`src/rtl/spi_seq_pkg.sv`:
```
// Shared definitions for the SPI transfer sequencer: state encoding, byte width,
// and a one-hot helper used to validate chip-select requests.
package spi_seq_pkg;

    localparam int SPI_W = 8;

    typedef enum logic [2:0] {
        ST_IDLE      = 3'd0,
        ST_SETUP     = 3'd1,
        ST_LOAD      = 3'd2,
        ST_WAIT_BSY  = 3'd3,
        ST_WAIT_DONE = 3'd4,
        ST_HOLD      = 3'd5
    } seq_state_t;

    // Callers zero-extend their vector to 32 bits, so CS_NUM is limited to 32.
    function automatic logic is_onehot(input logic [31:0] v);
        return (v != '0) && ((v & (v - 32'd1)) == '0);
    endfunction

endpackage

```
`src/rtl/spi_seq_fifo.sv`:
```
// Synchronous show-ahead FIFO. A push on full is dropped unless a pop happens in
// the same cycle; a pop on empty is ignored.
module spi_seq_fifo
    import spi_seq_pkg::*;
#(
    parameter int DEPTH = 16,
    parameter int W     = SPI_W
) (
    input  logic                     clk,
    input  logic                     rst,
    input  logic                     wr_en,
    input  logic [W-1:0]             wr_data,
    input  logic                     rd_en,
    output logic [W-1:0]             rd_data,
    output logic                     full,
    output logic                     empty,
    output logic [$clog2(DEPTH):0]   count
);

    localparam int AW = $clog2(DEPTH);

    logic [W-1:0]  mem_q [DEPTH];
    logic [AW-1:0] wr_ptr_q, wr_ptr_d;
    logic [AW-1:0] rd_ptr_q, rd_ptr_d;
    logic [AW:0]   count_q, count_d;
    logic          do_wr, do_rd;

    assign full    = (count_q == (AW+1)'(DEPTH));
    assign empty   = (count_q == '0);
    assign count   = count_q;
    assign rd_data = mem_q[rd_ptr_q];

    always_comb begin
        do_rd    = rd_en && !empty;
        do_wr    = wr_en && (!full || do_rd);
        wr_ptr_d = wr_ptr_q;
        rd_ptr_d = rd_ptr_q;
        count_d  = count_q;
        // Pointers are AW bits wide, so wrap modulo DEPTH falls out naturally.
        if (do_wr) wr_ptr_d = wr_ptr_q + AW'(1);
        if (do_rd) rd_ptr_d = rd_ptr_q + AW'(1);
        if (do_wr && !do_rd)      count_d = count_q + (AW+1)'(1);
        else if (!do_wr && do_rd) count_d = count_q - (AW+1)'(1);
    end

    always_ff @(posedge clk or posedge rst) begin
        if (rst) begin
            wr_ptr_q <= '0;
            rd_ptr_q <= '0;
            count_q  <= '0;
        end else begin
            wr_ptr_q <= wr_ptr_d;
            rd_ptr_q <= rd_ptr_d;
            count_q  <= count_d;
        end
    end

    always_ff @(posedge clk) begin
        if (do_wr) mem_q[wr_ptr_q] <= wr_data;
    end

endmodule

```
`src/rtl/spi_xfer_sequencer.sv`:
```
// Multi-byte SPI transaction sequencer: owns chip-select, feeds the single-byte
// engine from a TX FIFO and collects received bytes into an RX FIFO.
module spi_xfer_sequencer
    import spi_seq_pkg::*;
#(
    parameter int FIFO_DEPTH   = 16,
    parameter int LEN_W        = 8,
    parameter int CS_NUM       = 8,
    parameter int CS_SETUP_CYC = 4,
    parameter int CS_HOLD_CYC  = 4
) (
    input  logic              clk,
    input  logic              rst,
    input  logic              tx_wr_en,
    input  logic [SPI_W-1:0]  tx_wr_data,
    output logic              tx_full,
    input  logic              rx_rd_en,
    output logic [SPI_W-1:0]  rx_rd_data,
    output logic              rx_empty,
    input  logic              go,
    input  logic              abort,
    input  logic [LEN_W-1:0]  xfer_len,
    input  logic [CS_NUM-1:0] cs_sel,
    output logic              seq_busy,
    output logic              seq_done,
    output logic              rx_ovf,
    output logic              spi_start,
    output logic [SPI_W-1:0]  spi_tx_data,
    input  logic              spi_busy,
    input  logic              spi_new_data,
    input  logic [SPI_W-1:0]  spi_rx_data,
    output logic [CS_NUM-1:0] spi_cs_n
);

    localparam int CNT_MAX = (CS_SETUP_CYC > CS_HOLD_CYC) ? CS_SETUP_CYC : CS_HOLD_CYC;
    localparam int CNT_W   = $clog2(CNT_MAX + 1);
    localparam int FCNT_W  = $clog2(FIFO_DEPTH) + 1;

    seq_state_t        state_q, state_d;
    logic [CNT_W-1:0]  cnt_q, cnt_d;
    logic [LEN_W-1:0]  rem_q, rem_d;
    logic [CS_NUM-1:0] cs_n_q, cs_n_d;
    logic              seq_done_q, seq_done_d;
    logic              rx_ovf_q, rx_ovf_d;
    logic [SPI_W-1:0]  tx_data_q, tx_data_d;

    logic              tx_pop, tx_empty, rx_push, rx_full;
    logic [SPI_W-1:0]  tx_head;
    logic [FCNT_W-1:0] tx_cnt, rx_cnt;
    logic              unused_cnt;

    spi_seq_fifo #(.DEPTH(FIFO_DEPTH), .W(SPI_W)) u_tx_fifo (
        .clk     (clk),
        .rst     (rst),
        .wr_en   (tx_wr_en),
        .wr_data (tx_wr_data),
        .rd_en   (tx_pop),
        .rd_data (tx_head),
        .full    (tx_full),
        .empty   (tx_empty),
        .count   (tx_cnt)
    );

    spi_seq_fifo #(.DEPTH(FIFO_DEPTH), .W(SPI_W)) u_rx_fifo (
        .clk     (clk),
        .rst     (rst),
        .wr_en   (rx_push),
        .wr_data (spi_rx_data),
        .rd_en   (rx_rd_en),
        .rd_data (rx_rd_data),
        .full    (rx_full),
        .empty   (rx_empty),
        .count   (rx_cnt)
    );

    assign unused_cnt = ^{tx_cnt, rx_cnt};

    assign seq_busy = (state_q != ST_IDLE);
    assign seq_done = seq_done_q;
    assign rx_ovf   = rx_ovf_q;
    assign spi_cs_n = cs_n_q;
    // The head byte goes out in the start cycle itself; afterwards the latched copy holds it.
    assign spi_tx_data = (state_q == ST_LOAD) ? tx_head : tx_data_q;

    always_comb begin
        state_d    = state_q;
        cnt_d      = cnt_q;
        rem_d      = rem_q;
        cs_n_d     = cs_n_q;
        seq_done_d = 1'b0;
        rx_ovf_d   = rx_ovf_q;
        tx_data_d  = tx_data_q;
        tx_pop     = 1'b0;
        rx_push    = 1'b0;
        spi_start  = 1'b0;

        unique case (state_q)
            ST_IDLE: begin
                if (go && !spi_busy) begin
                    rx_ovf_d = 1'b0;
                    rem_d    = xfer_len;
                    cnt_d    = '0;
                    // Empty or malformed requests complete without touching CS.
                    if (xfer_len == '0 || !is_onehot(32'(cs_sel))) begin
                        seq_done_d = 1'b1;
                    end else begin
                        cs_n_d  = ~cs_sel;
                        state_d = ST_SETUP;
                    end
                end
            end
            ST_SETUP: begin
                if (abort) begin
                    cnt_d   = '0;
                    state_d = ST_HOLD;
                end else if (cnt_q == CNT_W'(CS_SETUP_CYC - 1)) begin
                    state_d = ST_LOAD;
                end else begin
                    cnt_d = cnt_q + CNT_W'(1);
                end
            end
            ST_LOAD: begin
                if (abort) begin
                    cnt_d   = '0;
                    state_d = ST_HOLD;
                end else if (!tx_empty) begin
                    tx_pop    = 1'b1;
                    spi_start = 1'b1;
                    tx_data_d = tx_head;
                    state_d   = ST_WAIT_BSY;
                end
            end
            ST_WAIT_BSY, ST_WAIT_DONE: begin
                // A fast engine may finish before busy is ever observed.
                if (spi_new_data) begin
                    rx_push = 1'b1;
                    if (rx_full && !rx_rd_en) rx_ovf_d = 1'b1;
                    rem_d = rem_q - LEN_W'(1);
                    if (rem_q == LEN_W'(1) || abort) begin
                        cnt_d   = '0;
                        state_d = ST_HOLD;
                    end else begin
                        state_d = ST_LOAD;
                    end
                end else if (state_q == ST_WAIT_BSY && spi_busy) begin
                    state_d = ST_WAIT_DONE;
                end
            end
            ST_HOLD: begin
                if (cnt_q == CNT_W'(CS_HOLD_CYC - 1)) begin
                    cs_n_d     = '1;
                    seq_done_d = 1'b1;
                    state_d    = ST_IDLE;
                end else begin
                    cnt_d = cnt_q + CNT_W'(1);
                end
            end
            default: begin
                cs_n_d  = '1;
                state_d = ST_IDLE;
            end
        endcase
    end

    always_ff @(posedge clk or posedge rst) begin
        if (rst) begin
            state_q    <= ST_IDLE;
            cnt_q      <= '0;
            rem_q      <= '0;
            cs_n_q     <= '1;
            seq_done_q <= 1'b0;
            rx_ovf_q   <= 1'b0;
            tx_data_q  <= '0;
        end else begin
            state_q    <= state_d;
            cnt_q      <= cnt_d;
            rem_q      <= rem_d;
            cs_n_q     <= cs_n_d;
            seq_done_q <= seq_done_d;
            rx_ovf_q   <= rx_ovf_d;
            tx_data_q  <= tx_data_d;
        end
    end

endmodule
```
`config.mk`:
```
export PLATFORM = ihp-sg13g2
export DESIGN_NAME = spi_xfer_sequencer
export DESIGN_NICKNAME = d
export VERILOG_FILES = /design/src/rtl/spi_seq_pkg.sv /design/src/rtl/spi_seq_fifo.sv /design/src/rtl/spi_xfer_sequencer.sv
export SDC_FILE = /design/constraint.sdc
export NUM_CORES = 1
export LEC_CHECK = 0
export BUFFER_PORTS_ARGS = -buffer_cell sg13g2_buf_4
export CORE_MARGIN = 22
export CORE_UTILIZATION = 62
export CTS_CLUSTER_SIZE = 4
export DETAILED_ROUTE_END_ITERATION = 8
export HOLD_SLACK_MARGIN = 0.08
export PLACE_DENSITY = 0.86
export SYNTH_ARGS = -nofsm -noshare
export SYNTH_HDL_FRONTEND = slang
export SYNTH_HIERARCHICAL = 1
export SYNTH_SLANG_ARGS = --single-unit
```
`constraint.sdc`:
```
create_clock -name clk -period 3.69 [get_ports clk]
set_input_delay 0.738 -clock clk [delete_from_list [all_inputs] [get_ports clk]]
set_output_delay 0.738 -clock clk [all_outputs]
set_load 0.05 [all_outputs]
```
### Word-level counts from Yosys, hierarchy flattened

Memories as Yosys holds them, arrays and structs flattened.
Index checks and enable logic that the tools add are counted.

* bitwise operators: 5
* $lt $le $gt $ge: 0
* $mul: 0
* equal/unequal tests: 19
* $add $sub $neg: 11
* shift operators: 0
* muxes and demuxes: 47
* divide/modulo/power cells: 0
* reduce and logical (&&, ||, !) cells: 46

Operators with widths (count)
* 3-bit two-way mux: 16
* 8-bit two-way mux: 6
* 8-bit by 32-bit bitwise AND with 32-bit output: 1
* 32-bit zero test: 1
* 3-bit one-hot mux with 5 select lines: 2
* 8-bit one-hot mux with 3 select lines: 1
* 5-bit two-way mux: 4
* 4-bit by 1-bit adder with 4-bit output, second input constant: 4
* 8-bit one-hot mux with 2 select lines: 1
* 1-bit two-way mux: 15
* 2-bit != test, second input constant: 7
* 1-bit logical AND: 12
* 1-bit zero test: 11
* 5-bit by 1-bit adder with 5-bit output, second input constant: 2
* 5-bit == test, second input constant: 2
* 5-bit zero test: 2
* 5-bit by 1-bit subtractor with 5-bit output, second input constant: 2
* 3-bit by 2-bit == test with 1-bit output, second input constant: 3
* 3-bit != test, second input constant: 3
* 8-bit by 1-bit subtractor with 9-bit output, second input constant: 1
* 8-bit by 1-bit == test with 1-bit output, second input constant: 1
* 8-bit zero test: 1
* 8-bit inverter: 1
* 4-bit AND reduction: 2
* other kinds (17): 27

* input port bits: 40
* latch bits: 0
* output and inout bits: 30
* bits in read-only memories: 0
* memory bits (writable): 256
* memories kept: 2
* logic and storage cells: 143
* flip-flop bits (word level): 58

Memories
* u_rx_fifo.mem_q: depth 16, bits a word 8, rd ports 1, clocked after Yosys merged registers in 0, wr ports 1, RTL line spi_seq_fifo.sv:22 `logic [W-1:0] mem_q [DEPTH];`
* u_tx_fifo.mem_q: depth 16, bits a word 8, rd ports 1, clocked after Yosys merged registers in 0, wr ports 1, RTL line spi_seq_fifo.sv:22

### Longest topological paths before layout

Gate-level depths: netlist of run 1.

* depth after elaboration: 11
* mapped depth: 13
* gate-level depth less buffers: 8

### Modules after synthesis

The synthesis of run 1 kept the hierarchy.

Modules (own cells, without submodules)
* spi_seq_fifo (u_rx_fifo): area an instance 12526.2 um2, instances 1, cells each 474, seq. area each 6907.4 um2
* spi_seq_fifo (u_tx_fifo): area an instance 12488.0 um2, instances 1, cells each 492, seq. area each 6907.4 um2
* spi_xfer_sequencer: area an instance 3563.2 um2, instances 1, cells each 231, seq. area each 1567.6 um2

### Worst setup path after synthesis of run 1

No wires, ideal clock.

* path kind: input port to flip-flop
* start: in abort
* end: mem u_tx_fifo/mem_q[11][0] (netlist bit)
* buffers on the path: 5
* library setup time: 0.122 ns
* stages on the path: 11
* setup slack: 1.446 ns
* arrival: 2.122 ns
* data required time: 3.568 ns
* path through: buf_1 > or3_1 > buf_2 > inv_1 > buf_2 > nor2b_1 > buf_4 > a21o_1 > nor2_1 > buf_4 > mux2_1

* word-level cells in the longest chain between the ends: 7

Ends and longest elaborated chain
* start: declaration: RTL line spi_xfer_sequencer.sv:21 `input logic abort,`
* 1-bit two-way mux (2 in series)
* net spi_start: RTL line spi_xfer_sequencer.sv:27 `output logic spi_start,`
* 1-bit logical AND: RTL line spi_seq_fifo.sv:34 `do_rd = rd_en && !empty;`
* 1-bit logical OR: RTL line spi_seq_fifo.sv:35 `do_wr = wr_en && (!full || do_rd);`
* 1-bit logical AND: RTL line spi_seq_fifo.sv:35
* 1-bit two-way mux: RTL line spi_seq_fifo.sv:59 `if (do_wr) mem_q[wr_ptr_q] <= wr_data;`
* 1-bit two-way mux (not written as such): RTL line spi_seq_fifo.sv:59
* end: declaration: RTL line spi_seq_fifo.sv:22

The timed path passes the listed nets, and every way through them passes these cells.

### Worst setup path in the final report of run 1

* start: reg u_tx_fifo.rd_ptr_q[1]
* end: out spi_tx_data[7]

* word-level cells in the longest chain between the ends: 2

Ends and longest elaborated chain
* start: declaration: RTL line spi_seq_fifo.sv:24 `logic [AW-1:0] rd_ptr_q, rd_ptr_d;`
* start signal: assignment: RTL line spi_seq_fifo.sv:53 `rd_ptr_q <= rd_ptr_d;`
* memory read 16 x 8 bit
* net tx_head[7]: RTL line spi_xfer_sequencer.sv:48 `logic [SPI_W-1:0] tx_head;`
* 8-bit two-way mux: RTL line spi_xfer_sequencer.sv:83 `assign spi_tx_data = (state_q == ST_LOAD) ? tx_head : tx_data_q;`
* end: declaration: RTL line spi_xfer_sequencer.sv:28 `output logic [SPI_W-1:0] spi_tx_data,`

The timed path passes the listed nets, and every way through them passes these cells.

==> impl_results.md, run 1 <==
- Outcome: complete, but fails checks
- Failing checks: max-fanout violations
- Logic pwr share: 0.233
- Post-synthesis cell area: 28600 um^2
- Number of global-route vias before repair: 10.7k
- Hold-fix buffers, CTS: 0
- F_max: 365 MHz
- Relative slew slack: 0.732
- Routed Wire Length: 51.2 mm
- Pwr dens: 465 nW/um^2
- Hold Fails Final Rpt: 0
- Post-Syn Area per Cell: 23.9 um^2
- TAP cells: 0
- Drt drc: 0
- Worst Setup End Kind: primary output
- ANT cells: 0
- Die W: 259 um
- Total power: 16.2 mW
- Final period utilization: 0.743
- R2R depth: 7
- Clock power frac: 0.318
- Non-filler cells, final: 1593
- Gr ovfl total: 0
- Setup Viol. Count Final: 0
- # rows: 56
- Core Region: 45400 um^2
- Unique masters post-synth: 40
- Hold path cells: 2
- Unrepaired setup endpoints after global routing: no
- Setup CP Type: reg2out
- Cell total after placement: 1495
- Sw Share: 0.229
- Initial antenna violation count: 0
- Hold slack final: 287 ps
- VDD IR max: 7570 uV
- Clock-pin slew on the worst setup and hold paths: 20 ps
- Worst-margin pin slew: 673 ps
- Buffers on Ports: 69
- Max_cap viols: 0
- TritonCTS clock tree: done
- Clock sinks: 314
- Largest net degree at the start of global routing: 17
- Area delta synth->final: 21.8%
- TritonCTS buffer count: 96
- Leakage power: 1000 nW
- Arrival time worst endpoint: 2000 ps
- Cell-internal power: 12.5 mW
- Seq/Total Area, Yosys: 0.538
- CTS root buf: buf_8
- Sequential share of power: 0.449
- Max-fanout violation count: 1
- Synthesis-stage register bit count: 314
- Fillers: 1542
- Post-DP HPWL: 35.4 mm
- Post-CTS Resized: 0
- Initial Util: 0.629
- Synth top area share: 0.538
- Critical Path Start Type: register
- Final layout net count: 1633
- 1st-iter DRT viols: 597
- Final Max Tran Viols: 0
- GRT Util Overall: 0.102
- Hold crit path type: reg2reg
- Drt first pass iters: 5
- Vias per cell: 6.36
- Register area: 15400 um^2
- Die height: 259 um
- Longest Clk Path Bufs: 3
- Ports: 70
- P_sw: 3.71 mW
- H-tree depth: 4
- Synth warn: 5
- DR WL/cell: 32.2 um
- Routed vias: 10.1k
- Final setup TNS: 0 ps
- Req. time, crit path: 2950 ps
- Clock skew: 12.5 ps
- Worst-path maximum fanout: 8
- Top post-synthesis cells by area: dfrbpq_1 (54%), mux2_1 (18%), mux4_1 (8.3%)
- Fin crit period: 2740 ps
- Final Util: 0.766
- Area of the multi-input gates: 11400 um^2
- First-pass GRT wire length: 78.5 mm
- Postcts setup bufs: 0
- Clock Latency Late Sink: 400 ps
- Share of layout cells above drive strength 1: 0.125
- Mapped Cells: 1197
- Die area: 66900 um^2
- ANT nets after route: 0
- Yosys top cell by area: dfrbpq_1
- Gpl congestion: 0.479
logic make-up (layout without fill, tap and decap cells):
group | Yosys count | count (layout) | share of synthesized area
compound gates | 125 | 125 | 0.0447
xor+xnor | 25 | 25 | 0.0127
buf+inv | 139 | 281 | 0.0627
flops | 314 | 314 | 0.538
mux | 351 | 351 | 0.266
other cells | 2 | 256 | 0.000508
simple gates | 241 | 241 | 0.0749
metal layers:
layer / vias to the layer above / track usage / wire length [um]
Metal1: 5123 / - / -
Metal2: 4778 / 0.279 / 30100
Metal3: 225 / 0.140 / 19600
Metal4: 0 / 0.00422 / 1540
Metal5: - / 0 / 0
flip-flops by register name, summed over array words and instances (netlist names):
| signal | flops |
|---|---|
| cnt_q | 3 |
| rem_q | 8 |
| rx_ovf | 1 |
| seq_done | 1 |
| spi_cs_n | 8 |
| state_q | 3 |
| tx_data_q | 8 |
| u_rx_fifo/count | 5 |
| u_rx_fifo/mem_q | 128 |
| u_rx_fifo/rd_ptr_q | 4 |
| u_rx_fifo/wr_ptr_q | 4 |
| u_tx_fifo/count | 5 |
| u_tx_fifo/mem_q | 128 |
| u_tx_fifo/rd_ptr_q | 4 |
| u_tx_fifo/wr_ptr_q | 4 |
power groups by stage:
stage	combinational [mW]	clock (mW)	sequential [mW]
CTS	3.76	5.16	7.26
floorplan	3.18	0	6.96
global placement	3.57	0	7.21
global route	4.02	5.31	7.37
finish	3.77	5.15	7.26
detailed placement	3.67	0	7.26
path summary, 6_finish.rpt:
check | start | end | slack [ps]
worst min-delay path | rx_ovf | rx_ovf | 290
worst max register to register | state_q[0] | u_rx_fifo/mem_q[11][4] | 1470
worst min register to register | rx_ovf | rx_ovf | 290
min in group asynchronous | rst | u_tx_fifo/count[3] | 680
worst max-delay path | u_tx_fifo/rd_ptr_q[1] | spi_tx_data[7] | 950
max in group asynchronous | rst | rem_q[1] | 2240
worst max-delay path, cell delays in order, from the launching register on:
cell and delay, ps:
dfrbpq_1 260, buf_1 370, buf_1 240, mux4_1 180, a22oi_1 120, nand2_1 160
mux2_1 160, buf_4 110
Yosys cell counts, drive strengths merged:
cell type	number
buf	113
nand3	17
xnor2	16
nor4	8
and4	1
dfrbpq	314
or3	3
inv	26
nand4	3
nand2	61
or2	6
nand3b	4
and2	18
a21o	14
a21oi	33
o21ai	42
nor3	11
mux2	289
a22oi	33
xor2	9
a221oi	3
tiehi	2
nand2b	17
mux4	62
nor2	60
or4	3
and3	4
nor2b	25
stage by stage:
step | setup slack [ps] | area, um^2
floorplan | 1450 | 30400
global placement | 1390 | 30400
detailed placement | 1310 | 30400
CTS | 919 | 34800
global route | 768 | 34800
finish | 947 | 34800
placed cells by master (no fill, tap or decap), types with 2 or more instances in the layout:
cell type  count
a21oi_1       32
nor2_1        47
nor2b_1       25
nor4_1         5
or2_1          6
mux2_1       286
buf_4         69
and3_1         3
nand2_2        2
tiehi        256
nand2b_1      17
a21o_2         6
nor2_2        13
buf_16        96
inv_1         26
nand2_1       59
a22oi_1       33
a221oi_1       3
nand3b_1       4
mux2_2         3
o21ai_1       42
nor4_2         3
and2_1        18
or4_1          2
xnor2_1       16
buf_1         87
a21o_1         8
nand4_1        3
xor2_1         9
nor3_1        11
dfrbpq_1     314
mux4_1        62
or3_1          3
nand3_1       17
layout make-up:
| cell class | instances | area share |
|---|---|---|
| tie | 256 | 0.0534 |
| timing repair buffer | 157 | 0.0472 |
| inverter | 26 | 0.00407 |
| multi-input combinational | 742 | 0.327 |
| clock inverter | 1 | 0.000209 |
| sequential | 314 | 0.442 |
| clock buffer | 97 | 0.126 |
(Power assumes the default switching activity.)
==> run 2, diff against run 1 <==
- CORE_UTILIZATION: 62 -> 55
- PLACE_DENSITY: 0.86 -> 0.81
- clock period: 3.69 -> 2.52 ns (I/O delays scaled with it)
==> impl_results.md, run 2 (synthesis results as in run 1) <==
- Outcome: complete, but fails checks
- Failing checks: max-fanout violations
- Die area: 74000 um^2
- Clock Latency Late Sink: 400 ps
- Wire length on Metal3: 19.5 mm
- GRT Util Overall: 0.0902
- DR WL/cell: 31.5 um
- R2r setup slk: 510 ps
- TritonCTS buffer count: 96
- Initial Util: 0.554
- Routed vias: 10.1k
- Worst Setup End Kind: primary output
- Sequential share of power: 0.447
- P_sw: 5.40 mW
- Share of layout cells above drive strength 1: 0.130
- Wl on Metal2: 29.7 mm
- First-pass GRT wire length: 77.2 mm
- ANT cells: 0
- Postcts setup bufs: 0
- Unrepaired setup endpoints after global routing: no
- Hold crit path type: reg2reg
- Hold-fix buffers, CTS: 0
- Regs by FF count: u_rx_fifo/mem_q x128, u_tx_fifo/mem_q x128
- Biggest cell delay along the critical path: 370 ps
- H-tree depth: 4
- Logic pwr share: 0.235
- Cell-internal power: 18.3 mW
- Worst-margin pin slew: 613 ps
- Crit-path cells: buf_8, buf_4, mux4_1, o21ai_1, o21ai_1, mux2_1, buf_4
- Setup CP Type: reg2out
- Final setup TNS: 0 ps
- Ports: 70
- VDD IR max: 14800 uV
- Final Util: 0.677
- Most frequent cells in the layout: dfrbpq_1 (314), mux2_1 (286), tiehi (256)
- Gpl congestion: 0.470
- Final worst slack: 143 ps
- Setup Viol. Count Final: 0
- Req. time, crit path: 2020 ps
- ANT nets after route: 0
- Worst-path maximum fanout: 8
- Total length of routed Metal4 wires: 1.36 mm
- # rows: 60
- Clock sinks: 314
- CTS root buf: buf_8
- Buffers on Ports: 69
- Clock power frac: 0.318
- Initial antenna violation count: 0
- Clock skew: 6.55 ps
- Drt drc: 0
- Post-DP HPWL: 36.2 mm
- Drt first pass iters: 5
- Max_cap viols: 0
- Final period utilization: 0.943
- Slowest stage cell, crit path: dfrbpq_1
- Pwr dens: 678 nW/um^2
- Hold Fails Final Rpt: 0
- Die height: 272 um
- Vias per cell: 6.28
- Number of global-route vias before repair: 10.6k
- 1st-iter DRT viols: 586
- Fin crit period: 2380 ps
- Die W: 272 um
- Final Max Tran Viols: 0
- Commonest non-fill, non-tap cell in the layout: dfrbpq_1
- Gr ovfl total: 0
- TritonCTS clock tree: done
- Max-fanout violation count: 1
- Area delta synth->final: 22.3%
- Leakage power: 1360 nW
- Critical Path Start Type: register
- Largest net degree at the start of global routing: 17
- Longest Clk Path Bufs: 3
- Clock-pin slew on the worst setup and hold paths: 20 ps
- TAP cells: 0
- Relative slew slack: 0.756
- F_max: 421 MHz
- Final layout net count: 1644
- Core Region: 51600 um^2
- Arrival time worst endpoint: 1870 ps
- Routed Wire Length: 50.6 mm
- Post-CTS Resized: 0
- Pre-CTS setup slack: 492 ps
- Sw Share: 0.228
[run 2: power by group through the flow]
stage | sequential [mW] | clock (mW) | combinational, mW
6_report | 10.6 | 7.53 | 5.56
4_1_cts | 10.6 | 7.56 | 5.56
5_1_grt | 10.8 | 7.76 | 5.93
3_3_place_gp | 10.6 | 0 | 5.34
2_1_floorplan | 10.2 | 0 | 4.66
3_5_place_dp | 10.6 | 0 | 5.47
[run 2: final timing paths]
kind | start | to | depth (start not counted)
hold / removal | cnt_q[1] | cnt_q[1] | 2
setup reg to reg | u_tx_fifo/count[3] | u_tx_fifo/mem_q[7][0] | 9
setup / recovery | u_tx_fifo/rd_ptr_q[0] | spi_tx_data[6] | 7
min in group asynchronous | rst | u_tx_fifo/count[2] | 2
hold reg to reg | cnt_q[1] | cnt_q[1] | 2
max in group asynchronous | rst | rem_q[5] | 4
[run 2: per-stage QoR]
stage	cells	hold slack, ps	area, um^2	total power, mW
finish	1604	281	34900	23.7
global route	1604	259	34900	24.4
CTS	1604	261	34900	23.7
detailed placement	1506	278	30600	16.1
global placement	1506	274	30600	15.9
floorplan	1451	261	30400	14.9
[run 2: worst max-delay path, delay by kind of cell, from the launching register on]
kind | cells | cell delay, ps
flip-flops | 1 | 370
multiplexers | 2 | 410
buffers and inverters | 3 | 430
AO/OA/AOI/OAI | 2 | 260
[run 2: cell type report]
cell class,instances,area [um^2]
clock buffers,97,4380
clock inverters,1,7.26
fillers,2099,16700
inverters,26,142
multi-input cells,742,11400
flip-flops and latches,314,15400
tie cells,256,1860
repair buffers,168,1780
[run 2: routing by layer]
layer | global-route usage | share of wire
Metal4 | 0 | 0.027
Metal3 | 0.126 | 0.38
Metal5 | 0 | 0.00051
Metal2 | 0.248 | 0.59
==> run 3, diff against run 2 <==
- CORE_UTILIZATION: 55 -> 61
- PLACE_DENSITY: 0.81 -> 0.85
- SKIP_CTS_REPAIR_TIMING: not set -> 1
- SLEW_MARGIN: not set -> 20
- clock period: 2.52 -> 2.5 ns (I/O delays scaled with it)
==> impl_results.md, run 3 (synthesis results as in run 1) <==
- Req. time, crit path: 2000 ps
- Leakage power: 1050 nW
- Core Region: 46500 um^2
- P_sw: 5.48 mW
- Clock Latency Late Sink: 390 ps
- Sequential share of power: 0.448
- Placed Area: 30500 um^2
- Clock skew: 4.22 ps
- F_max: 429 MHz
- Fin crit period: 2330 ps
- Critical Path Start Type: register
- TritonCTS buffer count: 96
- Gr ovfl total: 0
- Vias per cell: 6.41
- Initial Util: 0.614
- Unrepaired setup endpoints after global routing: no
- Crit-path cells: buf_4, buf_2, mux4_1, a22oi_1, nand2_1, mux2_1, buf_4
- TritonCTS clock tree: done
- Pre-CTS setup slack: 342 ps
- R2R Path End: u_rx_fifo/mem_q[0][7]
- Gpl congestion: 0.497
- Share of layout cells above drive strength 1: 0.131
- Cell-internal power: 18.4 mW
- VDD IR max: 13500 uV
- Max_cap viols: 0
- Post-DP HPWL: 35.8 mm
- Die W: 260 um
- Max-fanout violation count: 1
- Worst-path maximum fanout: 8
- Hold crit path type: reg2reg
- Regs by FF count: u_rx_fifo/mem_q x128, u_tx_fifo/mem_q x128
- Outcome: complete, but fails checks
- H-tree depth: 4
- Sw Share: 0.229
- 1st-iter DRT viols: 554
- Number of global-route vias before repair: 10.9k
- Final worst slack: 167 ps
- Failing checks: max-fanout violations
- First-pass GRT wire length: 80.1 mm
- Worst path most repeated cell: buf_4
- Hold endpoint: cnt_q[2]
- Drt drc: 0
- Area delta synth->final: 22.0%
- # rows: 57
- TAP cells: 0
- Total power: 23.9 mW
- Critical R2R Launch: state_q[0]
- R2R depth: 7
- Clock power frac: 0.317
- Final instance area: 34900 um^2
- Worst Setup End Kind: primary output
- Setup CP Type: reg2out
- HP Start: cnt_q[2]
- Clock sinks: 314
- DR WL/cell: 32.5 um
- Slowest stage cell, crit path: dfrbpq_1
- R2r setup slk: 300 ps
- Hold path cells: 2
- Routed vias: 10.2k
- Hold Fails Final Rpt: 0
- Clock-pin slew on the worst setup and hold paths: 20 ps
- Logic pwr share: 0.235
- Final Max Tran Viols: 0
- Commonest non-fill, non-tap cell in the layout: dfrbpq_1
- Routed Wire Length: 52.0 mm
- ANT nets after route: 0
- Relative slew slack: 0.712
- CTS root buf: buf_8
- Setup Viol. Count Final: 0
- Longest Clk Path Bufs: 3
- Biggest cell delay along the critical path: 260 ps
- Buffers on Ports: 69
- Die height: 260 um
- ANT cells: 0
- Pwr dens: 685 nW/um^2
- Final layout net count: 1638
- Final period utilization: 0.933
- Die area: 67800 um^2
- Arrival time worst endpoint: 1830 ps
- GRT Util Overall: 0.101
- Largest net degree at the start of global routing: 17
- Initial antenna violation count: 0
- Most frequent cells in the layout: dfrbpq_1 (314), mux2_1 (286), tiehi (256)
- Ports: 70
- Worst-margin pin slew: 722 ps
- Final setup TNS: 0 ps
- Drt first pass iters: 4
- Fillers: 1682
run 3: layout make-up:
type	instances	area, um^2	area share
Clock buffer	97	4380	0.126
Multi-Input combinational cell	742	11400	0.327
Tie cell	256	1860	0.0533
Inverter	26	142	0.00406
Sequential cell	314	15400	0.441
Clock inverter	1	7.26	0.000208
Timing Repair Buffer	162	1710	0.0490
run 3: worst max-delay path: cells and delay by family, from the launching register on:
kind,cells,cell delay (ps)
buf+inv,3,510
compound gates,1,160
simple gates,1,170
mux,2,330
flops,1,260
run 3: routing by layer:
layer   GRT usage  up-vias  wire length [um]
Metal5          0        -                 0
Metal1          -     5147                 -
Metal4    0.00274        0              1810
Metal2      0.274     4827             29900
Metal3      0.142      267             20300
run 3: how the worst max path moves through the flow:
stage	startpoint	to	slack (ps)
after detailed placement	state_q[1]	u_rx_fifo/mem_q[0][1]	340
after floorplan	abort	u_tx_fifo/mem_q[11][0]	490
after CTS	u_tx_fifo/rd_ptr_q[1]	spi_tx_data[0]	-40
after global placement	state_q[0]	u_tx_fifo/mem_q[15][5]	440
after global routing	u_tx_fifo/rd_ptr_q[1]	spi_tx_data[0]	20
final	u_tx_fifo/rd_ptr_q[1]	spi_tx_data[0]	170
run 3: power by group through the flow:
stage               registers, mW  logic, mW  clock network [mW]
finish                       10.7       5.61                7.58
floorplan                    10.3       4.69                   0
global placement             10.6       5.35                   0
CTS                          10.7       5.59                7.60
detailed placement           10.7       5.47                   0
global route                 10.9       5.98                7.82
run 3: metrics by stage:
step / utilization / hold slack (ps) / std cells
3_5_place_dp: 0.655 / 282 / 1500
4_1_cts: 0.749 / 282 / 1598
6_report: 0.749 / 286 / 1598
3_3_place_gp: 0.655 / 272 / 1500
5_1_grt: 0.749 / 267 / 1598
2_1_floorplan: - / 261 / 1451
